<file path="src/rtl/pattern_scheduler_pkg.sv">
// Shared definitions for the pattern scheduler: FSM encoding, slot count,
// and the bit positions of the sequence nibbles and the control byte.
package pattern_scheduler_pkg;

  localparam int NSLOTS  = 4;
  localparam int SLOT_W  = 2;
  localparam int BUF_W   = 3;
  localparam int DWELL_W = 6;

  localparam int NIB_W          = 4;
  localparam int NIB_VALID_BIT  = 3;
  localparam int CTRL_EN_BIT    = 0;
  localparam int CTRL_LOOP_BIT  = 1;
  localparam int CTRL_DWELL_LSB = 2;

  localparam logic [1:0] ST_IDLE   = 2'd0;
  localparam logic [1:0] ST_LOAD   = 2'd1;
  localparam logic [1:0] ST_PLAY   = 2'd2;
  localparam logic [1:0] ST_FINISH = 2'd3;

  typedef struct packed {
    logic             valid;
    logic [BUF_W-1:0] bufidx;
  } slot_nib_t;

  // Slots 0/1 live in seq1 and slots 2/3 in seq2, low nibble first.
  function automatic slot_nib_t slot_nibble(input logic [7:0]        s1,
                                            input logic [7:0]        s2,
                                            input logic [SLOT_W-1:0] idx);
    logic [15:0] seq_word;
    seq_word = {s2, s1};
    return slot_nib_t'(seq_word[{idx, 2'b00} +: NIB_W]);
  endfunction

  function automatic logic slot_valid(input logic [7:0]        s1,
                                      input logic [7:0]        s2,
                                      input logic [SLOT_W-1:0] idx);
    logic [15:0] seq_word;
    seq_word = {s2, s1};
    return seq_word[{idx, 2'b00} + 4'(NIB_VALID_BIT)];
  endfunction

endpackage

</file>
<file path="src/rtl/pattern_scheduler.sv">
// Steps through up to four buffer slots, holding each for a programmable
// number of ticks, and blocks host serial writes to the buffer being played.
module pattern_scheduler #(
  parameter int NSLOTS = pattern_scheduler_pkg::NSLOTS
) (
  input  logic       clk,
  input  logic       rst_n,
  input  logic [7:0] seq1,
  input  logic [7:0] seq2,
  input  logic [7:0] seqctrl,
  input  logic       start,
  input  logic       stop,
  input  logic       tick,
  input  logic       ssel_in,
  input  logic [2:0] saddr_in,
  output logic       ssel_out,
  output logic [2:0] bufp,
  output logic [1:0] slot,
  output logic       busy,
  output logic       slot_pulse,
  output logic       done,
  output logic       conflict
);
  import pattern_scheduler_pkg::*;

  logic [1:0]         state_q, state_d;
  logic [7:0]         seq1_q, seq1_d;
  logic [7:0]         seq2_q, seq2_d;
  logic               loop_q, loop_d;
  logic [DWELL_W-1:0] dwell_q, dwell_d;
  logic [DWELL_W-1:0] dwell_cnt_q, dwell_cnt_d;
  logic [BUF_W-1:0]   bufp_q, bufp_d;
  logic [SLOT_W-1:0]  slot_q, slot_d;
  logic               slot_pulse_q, slot_pulse_d;
  logic               done_q, done_d;

  slot_nib_t          first_nib;
  slot_nib_t          adv_nib;
  logic [SLOT_W-1:0]  next_slot;
  logic [SLOT_W-1:0]  adv_slot;
  logic               next_valid;
  logic               can_adv;

  // LOAD decides from the live inputs, which are the values being shadowed.
  assign first_nib  = slot_nibble(seq1, seq2, SLOT_W'(0));
  assign next_slot  = slot_q + SLOT_W'(1);
  assign next_valid = slot_valid(seq1_q, seq2_q, next_slot);
  assign adv_slot   = ((slot_q != SLOT_W'(NSLOTS - 1)) && next_valid) ? next_slot : SLOT_W'(0);
  assign adv_nib    = slot_nibble(seq1_q, seq2_q, adv_slot);
  assign can_adv    = adv_nib.valid && ((adv_slot != SLOT_W'(0)) || loop_q);

  always_comb begin
    state_d      = state_q;
    seq1_d       = seq1_q;
    seq2_d       = seq2_q;
    loop_d       = loop_q;
    dwell_d      = dwell_q;
    dwell_cnt_d  = dwell_cnt_q;
    bufp_d       = bufp_q;
    slot_d       = slot_q;
    slot_pulse_d = 1'b0;
    done_d       = 1'b0;

    case (state_q)
      ST_IDLE: begin
        if (start && seqctrl[CTRL_EN_BIT]) state_d = ST_LOAD;
      end

      ST_LOAD: begin
        seq1_d  = seq1;
        seq2_d  = seq2;
        loop_d  = seqctrl[CTRL_LOOP_BIT];
        dwell_d = seqctrl[CTRL_DWELL_LSB +: DWELL_W];
        if (stop) begin
          state_d = ST_IDLE;
        end else if (!first_nib.valid) begin
          state_d = ST_FINISH;
          done_d  = 1'b1;
        end else begin
          state_d      = ST_PLAY;
          slot_d       = SLOT_W'(0);
          bufp_d       = first_nib.bufidx;
          dwell_cnt_d  = seqctrl[CTRL_DWELL_LSB +: DWELL_W];
          slot_pulse_d = 1'b1;
        end
      end

      ST_PLAY: begin
        if (stop) begin
          state_d = ST_IDLE;
        end else if (tick) begin
          if (dwell_cnt_q != DWELL_W'(0)) begin
            dwell_cnt_d = dwell_cnt_q - DWELL_W'(1);
          end else if (can_adv) begin
            slot_d       = adv_slot;
            bufp_d       = adv_nib.bufidx;
            dwell_cnt_d  = dwell_q;
            slot_pulse_d = 1'b1;
          end else begin
            state_d = ST_FINISH;
            done_d  = 1'b1;
          end
        end
      end

      default: begin
        state_d = ST_IDLE;
      end
    endcase
  end

  always_ff @(posedge clk) begin
    if (!rst_n) begin
      state_q      <= ST_IDLE;
      seq1_q       <= '0;
      seq2_q       <= '0;
      loop_q       <= 1'b0;
      dwell_q      <= '0;
      dwell_cnt_q  <= '0;
      bufp_q       <= '0;
      slot_q       <= '0;
      slot_pulse_q <= 1'b0;
      done_q       <= 1'b0;
    end else begin
      state_q      <= state_d;
      seq1_q       <= seq1_d;
      seq2_q       <= seq2_d;
      loop_q       <= loop_d;
      dwell_q      <= dwell_d;
      dwell_cnt_q  <= dwell_cnt_d;
      bufp_q       <= bufp_d;
      slot_q       <= slot_d;
      slot_pulse_q <= slot_pulse_d;
      done_q       <= done_d;
    end
  end

  assign bufp       = bufp_q;
  assign slot       = slot_q;
  assign busy       = (state_q == ST_PLAY);
  assign slot_pulse = slot_pulse_q;
  assign done       = done_q;

  // Host writes to the buffer currently on air are swallowed here.
  assign conflict = ssel_in && busy && (saddr_in == bufp_q);
  assign ssel_out = ssel_in && !conflict;

endmodule
</file>
<file path="config.mk">
export PLATFORM = ihp-sg13g2
export DESIGN_NAME = pattern_scheduler
export DESIGN_NICKNAME = d
export VERILOG_FILES = /design/src/rtl/pattern_scheduler_pkg.sv /design/src/rtl/pattern_scheduler.sv
export SDC_FILE = /design/constraint.sdc
export NUM_CORES = 1
export LEC_CHECK = 0
export ABC_AREA = 1
export BUFFER_PORTS_ARGS = -buffer_cell sg13g2_buf_2
export CAP_MARGIN = 20
export CORE_MARGIN = 20
export CORE_UTILIZATION = 60
export DETAILED_ROUTE_END_ITERATION = 7
export PLACE_DENSITY = 0.95
export SLEW_MARGIN = 20
export SYNTH_ARGS = -nofsm -noshare
export SYNTH_HDL_FRONTEND = slang
export SYNTH_SLANG_ARGS = --single-unit
export TNS_END_PERCENT = 1
</file>
<file path="constraint.sdc">
create_clock -name clk -period 2.7 [get_ports clk]
set_input_delay 0.135 -clock clk [delete_from_list [all_inputs] [get_ports clk]]
set_output_delay 0.135 -clock clk [all_outputs]
set_load 0.05 [all_outputs]
</file>
# Word level (Yosys, flattened, before mapping)
# Index checks and enable logic that the tools add are counted.
# word_totals
register_bits,38
latchBits,0
mem_bits_rw,0
rom_bits,0
input_bits,33
out_inout_bits,10
memories,0
# op_classes
addsub,3
multipliers,0
div_mod_pow,0
magnitude_cmp,1
eq_ne,15
n_shift,1
n_mux,46
n_bitwise,0
n_reduce_logical,15
# op_table
operator,count
$mux 6,6
$mux 2,13
$mux 3,6
$shiftx 16x5->4,1
$mux 1,14
$ne 2x2->1 const B,7
$pmux 6 s2,1
$ne 3x3->1 const B,3
$reduce_and 7->1,1
$logic_and 1x1->1,6
$pmux 2 s3,1
$pmux 3 s2,1
$reduce_and 6->1,1
$reduce_bool 6->1,1
$sub 6x1->6 const B,1
$lt 4x5->1 const B,1
$add 4x2->4 const B,1
$bmux 1 s4,1
$pmux 1 s2,2
$pmux 2 s2,1
$reduce_and 4->1,1
$reduce_bool 2->1,2
$eq 3x3->1,1
$ne 3x1->1 const B,1
7 further kinds,7

# Longest topological paths before layout
# Gate-level depths: netlist of run 1.
# logic_depth
depth_word,14
depth_mapped,12

# Worst setup path before layout of run 1
# OpenSTA, ideal clock, no wires.
# synth_timing
path_kind,flip-flop to output port
start,register state_q[1]
end,output port ssel_out
t_arrival_ns,1.559
required_ns,2.565
setup_slack_ns,1.006
stages_incl_launch_ff,6
path_buffers,0
cell_sequence,dfrbpq_1 > inv_2 > nor2_2 > nand3_1 > nor3_1 > nor2b_1
# synth_between
elab_chain_cells,5
# synth_lines
element,line_no,rtl
"start, declared",pattern_scheduler.sv:26,"logic [1:0] state_q, state_d;"
"start signal, assigned",pattern_scheduler.sv:125,state_q <= state_d;
$eq 2x2->1,pattern_scheduler.sv:140,assign busy = (state_q == ST_PLAY);
net busy,pattern_scheduler.sv:19,"output logic busy,"
$logic_and 1x1->1 (2 in series),pattern_scheduler.sv:145,assign conflict = ssel_in && busy && (saddr_in == bufp_q);
net conflict,pattern_scheduler.sv:22,output logic conflict
$logic_not 1->1,pattern_scheduler.sv:146,assign ssel_out = ssel_in && !conflict;
$logic_and 1x1->1,pattern_scheduler.sv:146,
"end, declared",pattern_scheduler.sv:16,"output logic ssel_out,"
# The timed path passes the listed nets, and every way through them passes these cells.

# Worst setup path in the final report of run 1
# layout_timing
start,register state_q[1]
end,"register slot_q[0], in the netlist slot[0]"
# layout_between
elab_chain_cells,3
elab_cells_between_ends,11
cone_classes,8 x eq/ne; 1 x mux; 2 x reduce/logical
# layout_lines
element,line_no,rtl
$eq 2x2->1 / $eq 2x1->1 (equally long branches),pattern_scheduler.sv:64,case (state_q)
$ne 2x2->1 (no source line) (tied with other cells),-,
$reduce_and 7->1 (no source line),-,
"end signal, assigned",pattern_scheduler.sv:132,slot_q <= slot_d;
"end, declared",pattern_scheduler.sv:33,"logic [SLOT_W-1:0] slot_q, slot_d;"
# Several ways; a longest one is shown, not always the timed one.
# A chain may end at the register's enable or synchronous reset.

==> impl_metrics.json, run 1 <==
{
  "diodes": 0,
  "ys_top_cells_by_area": "dfrbpq_1, a21oi_1, o21ai_1, nand2_1, inv_1",
  "ctsHoldBuffers": 0,
  "clock-skew-final_ns": 0.00674,
  "routedWlPerCell_um": 21.2,
  "synth_area_per_cell_um2": 14.5,
  "critPathKind": "register to register",
  "end_kind": "register",
  "critPathLaunchType": "register",
  "num_vias": 1973,
  "synth_compound_area_share_pct": 20.6,
  "fanout_violations": 0,
  "hp-class": "input port to register",
  "synthMuxAreaShare_pct": 0,
  "floorplan.initialDensity_pct": 63.5,
  "hold_viol_final": 0,
  "slew_headroom_pct": 92.8,
  "antenna_left": 0,
  "setup_viol": 0,
  "die_area_mm2": 0.0142,
  "yosysTopAreaCellShare_pct": 49.3,
  "synthFlopType": "dfrbpq_1",
  "wirelength_um": 7530,
  "core-area_mm2": 0.00595,
  "grt_antenna_before_repair": 0,
  "grt_pass1_vias": 1920,
  "io_pins": 43,
  "synth_common_cells": "a21oi_1, dfrbpq_1, o21ai_1",
  "ys_types": 23,
  "io_buffers": 42,
  "grt_use_total_pct": 7.64,
  "final.fill_count": 294,
  "p_per_area_mw_per_mm2": 271,
  "row_count": 20,
  "cts_resized": 0,
  "cp.required_ns": 2.80,
  "syn_to_final_growth_pct": 20.6,
  "syn-cell-area_mm2": 0.00378,
  "p_leak_nw": 107,
  "cts_setup_buffers": 0,
  "final_area_mm2": 0.00456,
  "tapCellCount": 0,
  "setup_tns_ns": 0,
  "status": "complete, no violations",
  "grt_pass1_wl_um": 12000,
  "arrival_ns": 1.50,
  "routabilityCongestion": 0.512,
  "report.final.slew_viol_count": 0,
  "max-vdd-ir-drop_v": 0.00230,
  "synth_top_cell_by_area": "dfrbpq_1",
  "synth_comb_area_leader": "compound AO/OA/AOI/OAI gates",
  "drive_gt1_share_pct": 20.2,
  "drv_cap": 0,
  "ys_seq_elements": 38,
  "crit_path_max_fanout": 8,
  "fmaxAchievable_ghz": 0.712,
  "clock_latency_ns": 0.22,
  "p_total_w": 0.00124,
  "grt_start_max_net_pins": 9,
  "period_share_pct": 52.0,
  "via_per_inst": 5.54,
  "cts_sinks": 38,
  "cts-root-buf": "buf_4",
  "yosysWarnings": 1,
  "synth-simple-area-share_pct": 19.1,
  "hold_slack_ns": 0.0743,
  "cts_buffers": 9,
  "firstDrtPassIters": 4,
  "dpl.hpwl_um": 5980,
  "cts_max_path_buffers": 2,
  "fp.dieW_um": 119,
  "ys_seq_area_share_pct": 49.3,
  "htreeDepth": 3,
  "clk_pin_slew_ns": 0.04,
  "worst_pin_slew_ns": 0.180,
  "grt-ovfl-total": 0,
  "syn_inst": 261,
  "drt_iter0_markers": 115,
  "die_h_um": 119,
  "final_nets": 389,
  "dpl_cell_area_mm2": 0.00441,
  "synth_xor_area_share_pct": 1.54,
  "final_util_pct": 76.6,
  "drc": 0,
  "synth_most_common_cell": "a21oi_1",
  "tritoncts": "done",
  "rsz0062_at_grt": "no",
  "min_period_ns": 1.40
}
==> logic make-up after synthesis <==
family                 after synthesis
AND/OR/NAND/NOR                     84
AO/OA/AOI/OAI                       84
flip-flops                          38
other                                1
buffers and inverters               50
XOR/XNOR                             4
==> worst paths after layout <==
path	slack [ns]	cells past startpoint	endpoint	start
max	1.30	12	slot[0]	state_q[1]
max reg2reg	1.30	12	slot[0]	state_q[1]
min	0.07	3	loop_q	seqctrl[1]
min reg2reg	0.30	2	dwell_q[3]	dwell_q[3]
==> area by class of cell <==
| cell class | count | area, µm² | share of cell area (%) |
|---|---|---|---|
| clock buffers | 9 | 131 | 2.87 |
| clock inverters | 2 | 10.9 | 0.239 |
| inverters | 40 | 232 | 5.10 |
| multi-input cells | 172 | 1550 | 34.1 |
| flip-flops and latches | 38 | 1860 | 40.9 |
| tie cells | 38 | 276 | 6.05 |
| repair buffers | 57 | 490 | 10.8 |
==> routing by layer <==
metal | vias to the layer above | track usage, % | routed length [µm]
Metal5 | - | 0 | 0
Metal4 | 0 | 0 | 360
Metal3 | 83 | 10.4 | 2970
Metal2 | 849 | 21.6 | 4210
Metal1 | 1041 | - | -
==> worst max-delay path, cell delays in order, from the launching register on <==
cell      delay, ns
dfrbpq_1       0.23
inv_2          0.04
nor2_2         0.15
inv_2          0.10
nor2_2         0.07
inv_1          0.06
nor2_2         0.07
nand3_1        0.10
nand2_2        0.07
buf_1          0.18
o21ai_1        0.08
o21ai_1        0.07
nor2_1         0.07
==> flip-flops by register name (all words and copies together), names as in the netlist <==
signal / count
seq2_q: 8
slot: 2
done: 1
seq1_q: 8
bufp: 3
slot_pulse: 1
dwell_q: 6
state_q: 2
loop_q: 1
dwell_cnt_q: 6
==> where the power goes <==
part / switching [W] / total (W) / internal [W]
registers: 0.0000144 / 0.000829 / 0.000814
logic: 0.000103 / 0.000159 / 0.0000556
clock network: 0.000124 / 0.000248 / 0.000124
total: 0.000242 / 0.00124 / 0.000994
==> cell usage in the layout, fill, tap and decap left out, drive strengths merged <==
master / n
nand3b: 1
nand3: 14
buf: 66
tiehi: 38
xor2: 3
nor3: 3
xnor2: 1
a21oi: 40
nand4: 1
nor2: 23
a221oi: 1
nand2: 37
inv: 42
o21ai: 38
nand2b: 2
a22oi: 5
nor2b: 3
dfrbpq: 38
==> stage by stage <==
step                std cells  worst slack (ns)
floorplan                 298              1.01
global placement          345              1.40
detailed placement        345              1.34
CTS                       356              1.30
global route              356              1.15
finish                    356              1.30
(Power assumes the default switching activity.)
==> inputs of run 2 (changes only) <==
- ABC_AREA: 1 -> 0
- CORE_UTILIZATION: 60 -> 56
- PLACE_DENSITY: 0.95 -> 0.89
- clock period: 2.7 -> 1.3 ns (I/O delays scaled with it)
==> impl_metrics.json, run 2 <==
{
  "synth_area_per_cell_um2": 14.9,
  "ys_seq_area_share_pct": 47.0,
  "rrSetupSlack_ns": 0.08,
  "final_area_mm2": 0.00497,
  "num_vias": 2107,
  "critical-path-slowest-cell": "or4_1",
  "r2r_cells": 6,
  "synth_common_cells": "dfrbpq_1, a21oi_1, nand2_1",
  "p_leak_nw": 130,
  "ys_types": 31,
  "syn_inst": 265,
  "worst_pin_slew_ns": 0.263,
  "crit_path_max_fanout": 6,
  "dp.cells": 352,
  "critPathLaunchType": "register",
  "status": "complete, no violations",
  "grt-ovfl-total": 0,
  "r2r-start": "state_q[0]",
  "arrival_ns": 1.32,
  "max-vdd-ir-drop_v": 0.00482,
  "clock_latency_ns": 0.23,
  "grt_use_total_pct": 7.31,
  "dpl.hpwl_um": 6360,
  "reg_top3": "seq1_q: 8 flops, seq2_q: 8 flops",
  "floorplan.initialDensity_pct": 59.7,
  "cts-root-buf": "buf_4",
  "grt_antenna_before_repair": 0,
  "core-area_mm2": 0.00663,
  "fanout_violations": 0,
  "htreeDepth": 3,
  "synthFlopType": "dfrbpq_1",
  "grt_start_max_net_pins": 9,
  "die_area_mm2": 0.0154,
  "path_common_cell": "o21ai_1",
  "yosysWarnings": 1,
  "end_kind": "register",
  "cts_sinks": 38,
  "setup_viol": 0,
  "clk_pin_slew_ns": 0.04,
  "cts_max_path_buffers": 2,
  "final.fill_count": 311,
  "final_nets": 404,
  "antenna_left": 0,
  "reg2reg_to": "bufp[1]",
  "firstDrtPassIters": 4,
  "syn_to_final_growth_pct": 25.4,
  "fp.dieW_um": 124,
  "p_total_w": 0.00238,
  "final_common_cell": "buf_2",
  "synth_most_common_cell": "dfrbpq_1",
  "p_per_area_mw_per_mm2": 480,
  "crit_end": "bufp[1]",
  "tapCellCount": 0,
  "drt_iter0_markers": 73,
  "tritoncts": "done",
  "dpl_cell_area_mm2": 0.00467,
  "metal3_length_um": 3360,
  "cpLargestDelayFamily": "simple AND/OR/NAND/NOR gates",
  "path_buf_inv": 1,
  "fmaxAchievable_ghz": 0.819,
  "routabilityCongestion": 0.539,
  "yosysTopAreaCellShare_pct": 47.0,
  "io_buffers": 42,
  "drv_cap": 0,
  "critPathKind": "register to register",
  "period_share_pct": 93.9,
  "hold_viol_final": 0,
  "fin_cells": 371,
  "worstPathCellList": "nand2b_2, buf_1, or4_1, a21oi_2, o21ai_1, o21ai_1",
  "io_pins": 43,
  "die_h_um": 124,
  "drive_gt1_share_pct": 17.5,
  "mostFrequentLayoutCells": "buf_2, tiehi, dfrbpq_1, a21oi_1, nand2_1",
  "cts_buffers": 9,
  "crit_cells": 6,
  "multi_input_area_mm2": 0.00193,
  "drc": 0,
  "dr_wl_metal4_um": 306,
  "diodes": 0,
  "grt_pass1_wl_um": 12800,
  "min_period_ns": 1.22,
  "hp-class": "input port to register",
  "ys_seq_elements": 38,
  "crit_start": "state_q[0]",
  "slowest_delay_ns": 0.26,
  "grt_pass1_vias": 2161,
  "report.final.slew_viol_count": 0,
  "clock-skew-final_ns": 0.00710,
  "row_count": 21,
  "syn-cell-area_mm2": 0.00396,
  "synth_top_cell_by_area": "dfrbpq_1",
  "routedWlPerCell_um": 21.6,
  "rsz0062_at_grt": "yes",
  "ys_top_cells_by_area": "dfrbpq_1, a21oi_1, nand2b_1, nand2_1, o21ai_1",
  "via_per_inst": 5.68,
  "slew_headroom_pct": 89.5,
  "cp.required_ns": 1.40,
  "regArea_mm2": 0.00187,
  "wl_metal2_um": 4330,
  "wirelength_um": 8000
}
[run 2: final cells by class]
class                   instances  share of cell area [%]
inverters                       9                    1.10
clock inverters                 2                   0.219
clock buffers                   9                    2.63
multi-input cells             202                    38.9
tie cells                      38                    5.55
flip-flops and latches         38                    37.6
repair buffers                 73                    14.0
[run 2: worst min-delay path, cell delays in order]
cell and delay, ns:
buf_2 0.06, nand2_1 0.03, a21oi_1 0.05
[run 2: cell families after synthesis]
family	count (synthesis)	synth area share (%)
and+or+nand+nor	124	28.1
AOI/OAI and AO/OA	71	17.6
DFF	38	47.0
buffers and inverters	24	4.26
xor gates and xnor gates	4	1.47
muxes	3	1.37
other	1	0.183
[run 2: layer usage]
layer	vias up	track usage, %	part of all wire [%]
Metal5	-	0	0
Metal4	0	0	3.8
Metal3	56	10.8	42
Metal2	929	19.6	54
Metal1	1122	-	-
[run 2: timing repair]
item	CTS	global route
gates cloned	0	0
endpoints found under the setup margin	2	6
resized for setup	1	7
setup buffers	1	0
hold endpoints to repair	3	4
hold buffers	3	4
pin swaps	1	3
[run 2: through the flow]
step                setup slack, ns  utilization, %  setup TNS, ns  hold slack (ns)
floorplan                    0.0243               -              0            0.121
global placement              0.156            70.5              0            0.220
detailed placement           0.0925            70.5              0            0.221
CTS                          0.0146            73.5              0          0.00206
global route               -0.00390            74.9       -0.00716       -0.0000283
finish                       0.0788            74.9              0           0.0126
[run 2: worst min-delay path by stage]
stage,endpoint,cells after the start,start
after floorplan,state_q[1],1,stop
after global placement,state_q[1],2,stop
after detailed placement,state_q[1],2,stop
after CTS,seq2_q[6],3,seq2[6]
after global routing,seq2_q[3],3,seq2[3]
final,dwell_q[5],3,seqctrl[7]
[run 2: power by group]
group          internal [W]  switching, W  total (W)
sequential          0.00163     0.0000181    0.00164
combinational      0.000104      0.000117   0.000221
clock              0.000258      0.000259   0.000517
total               0.00199      0.000394    0.00238
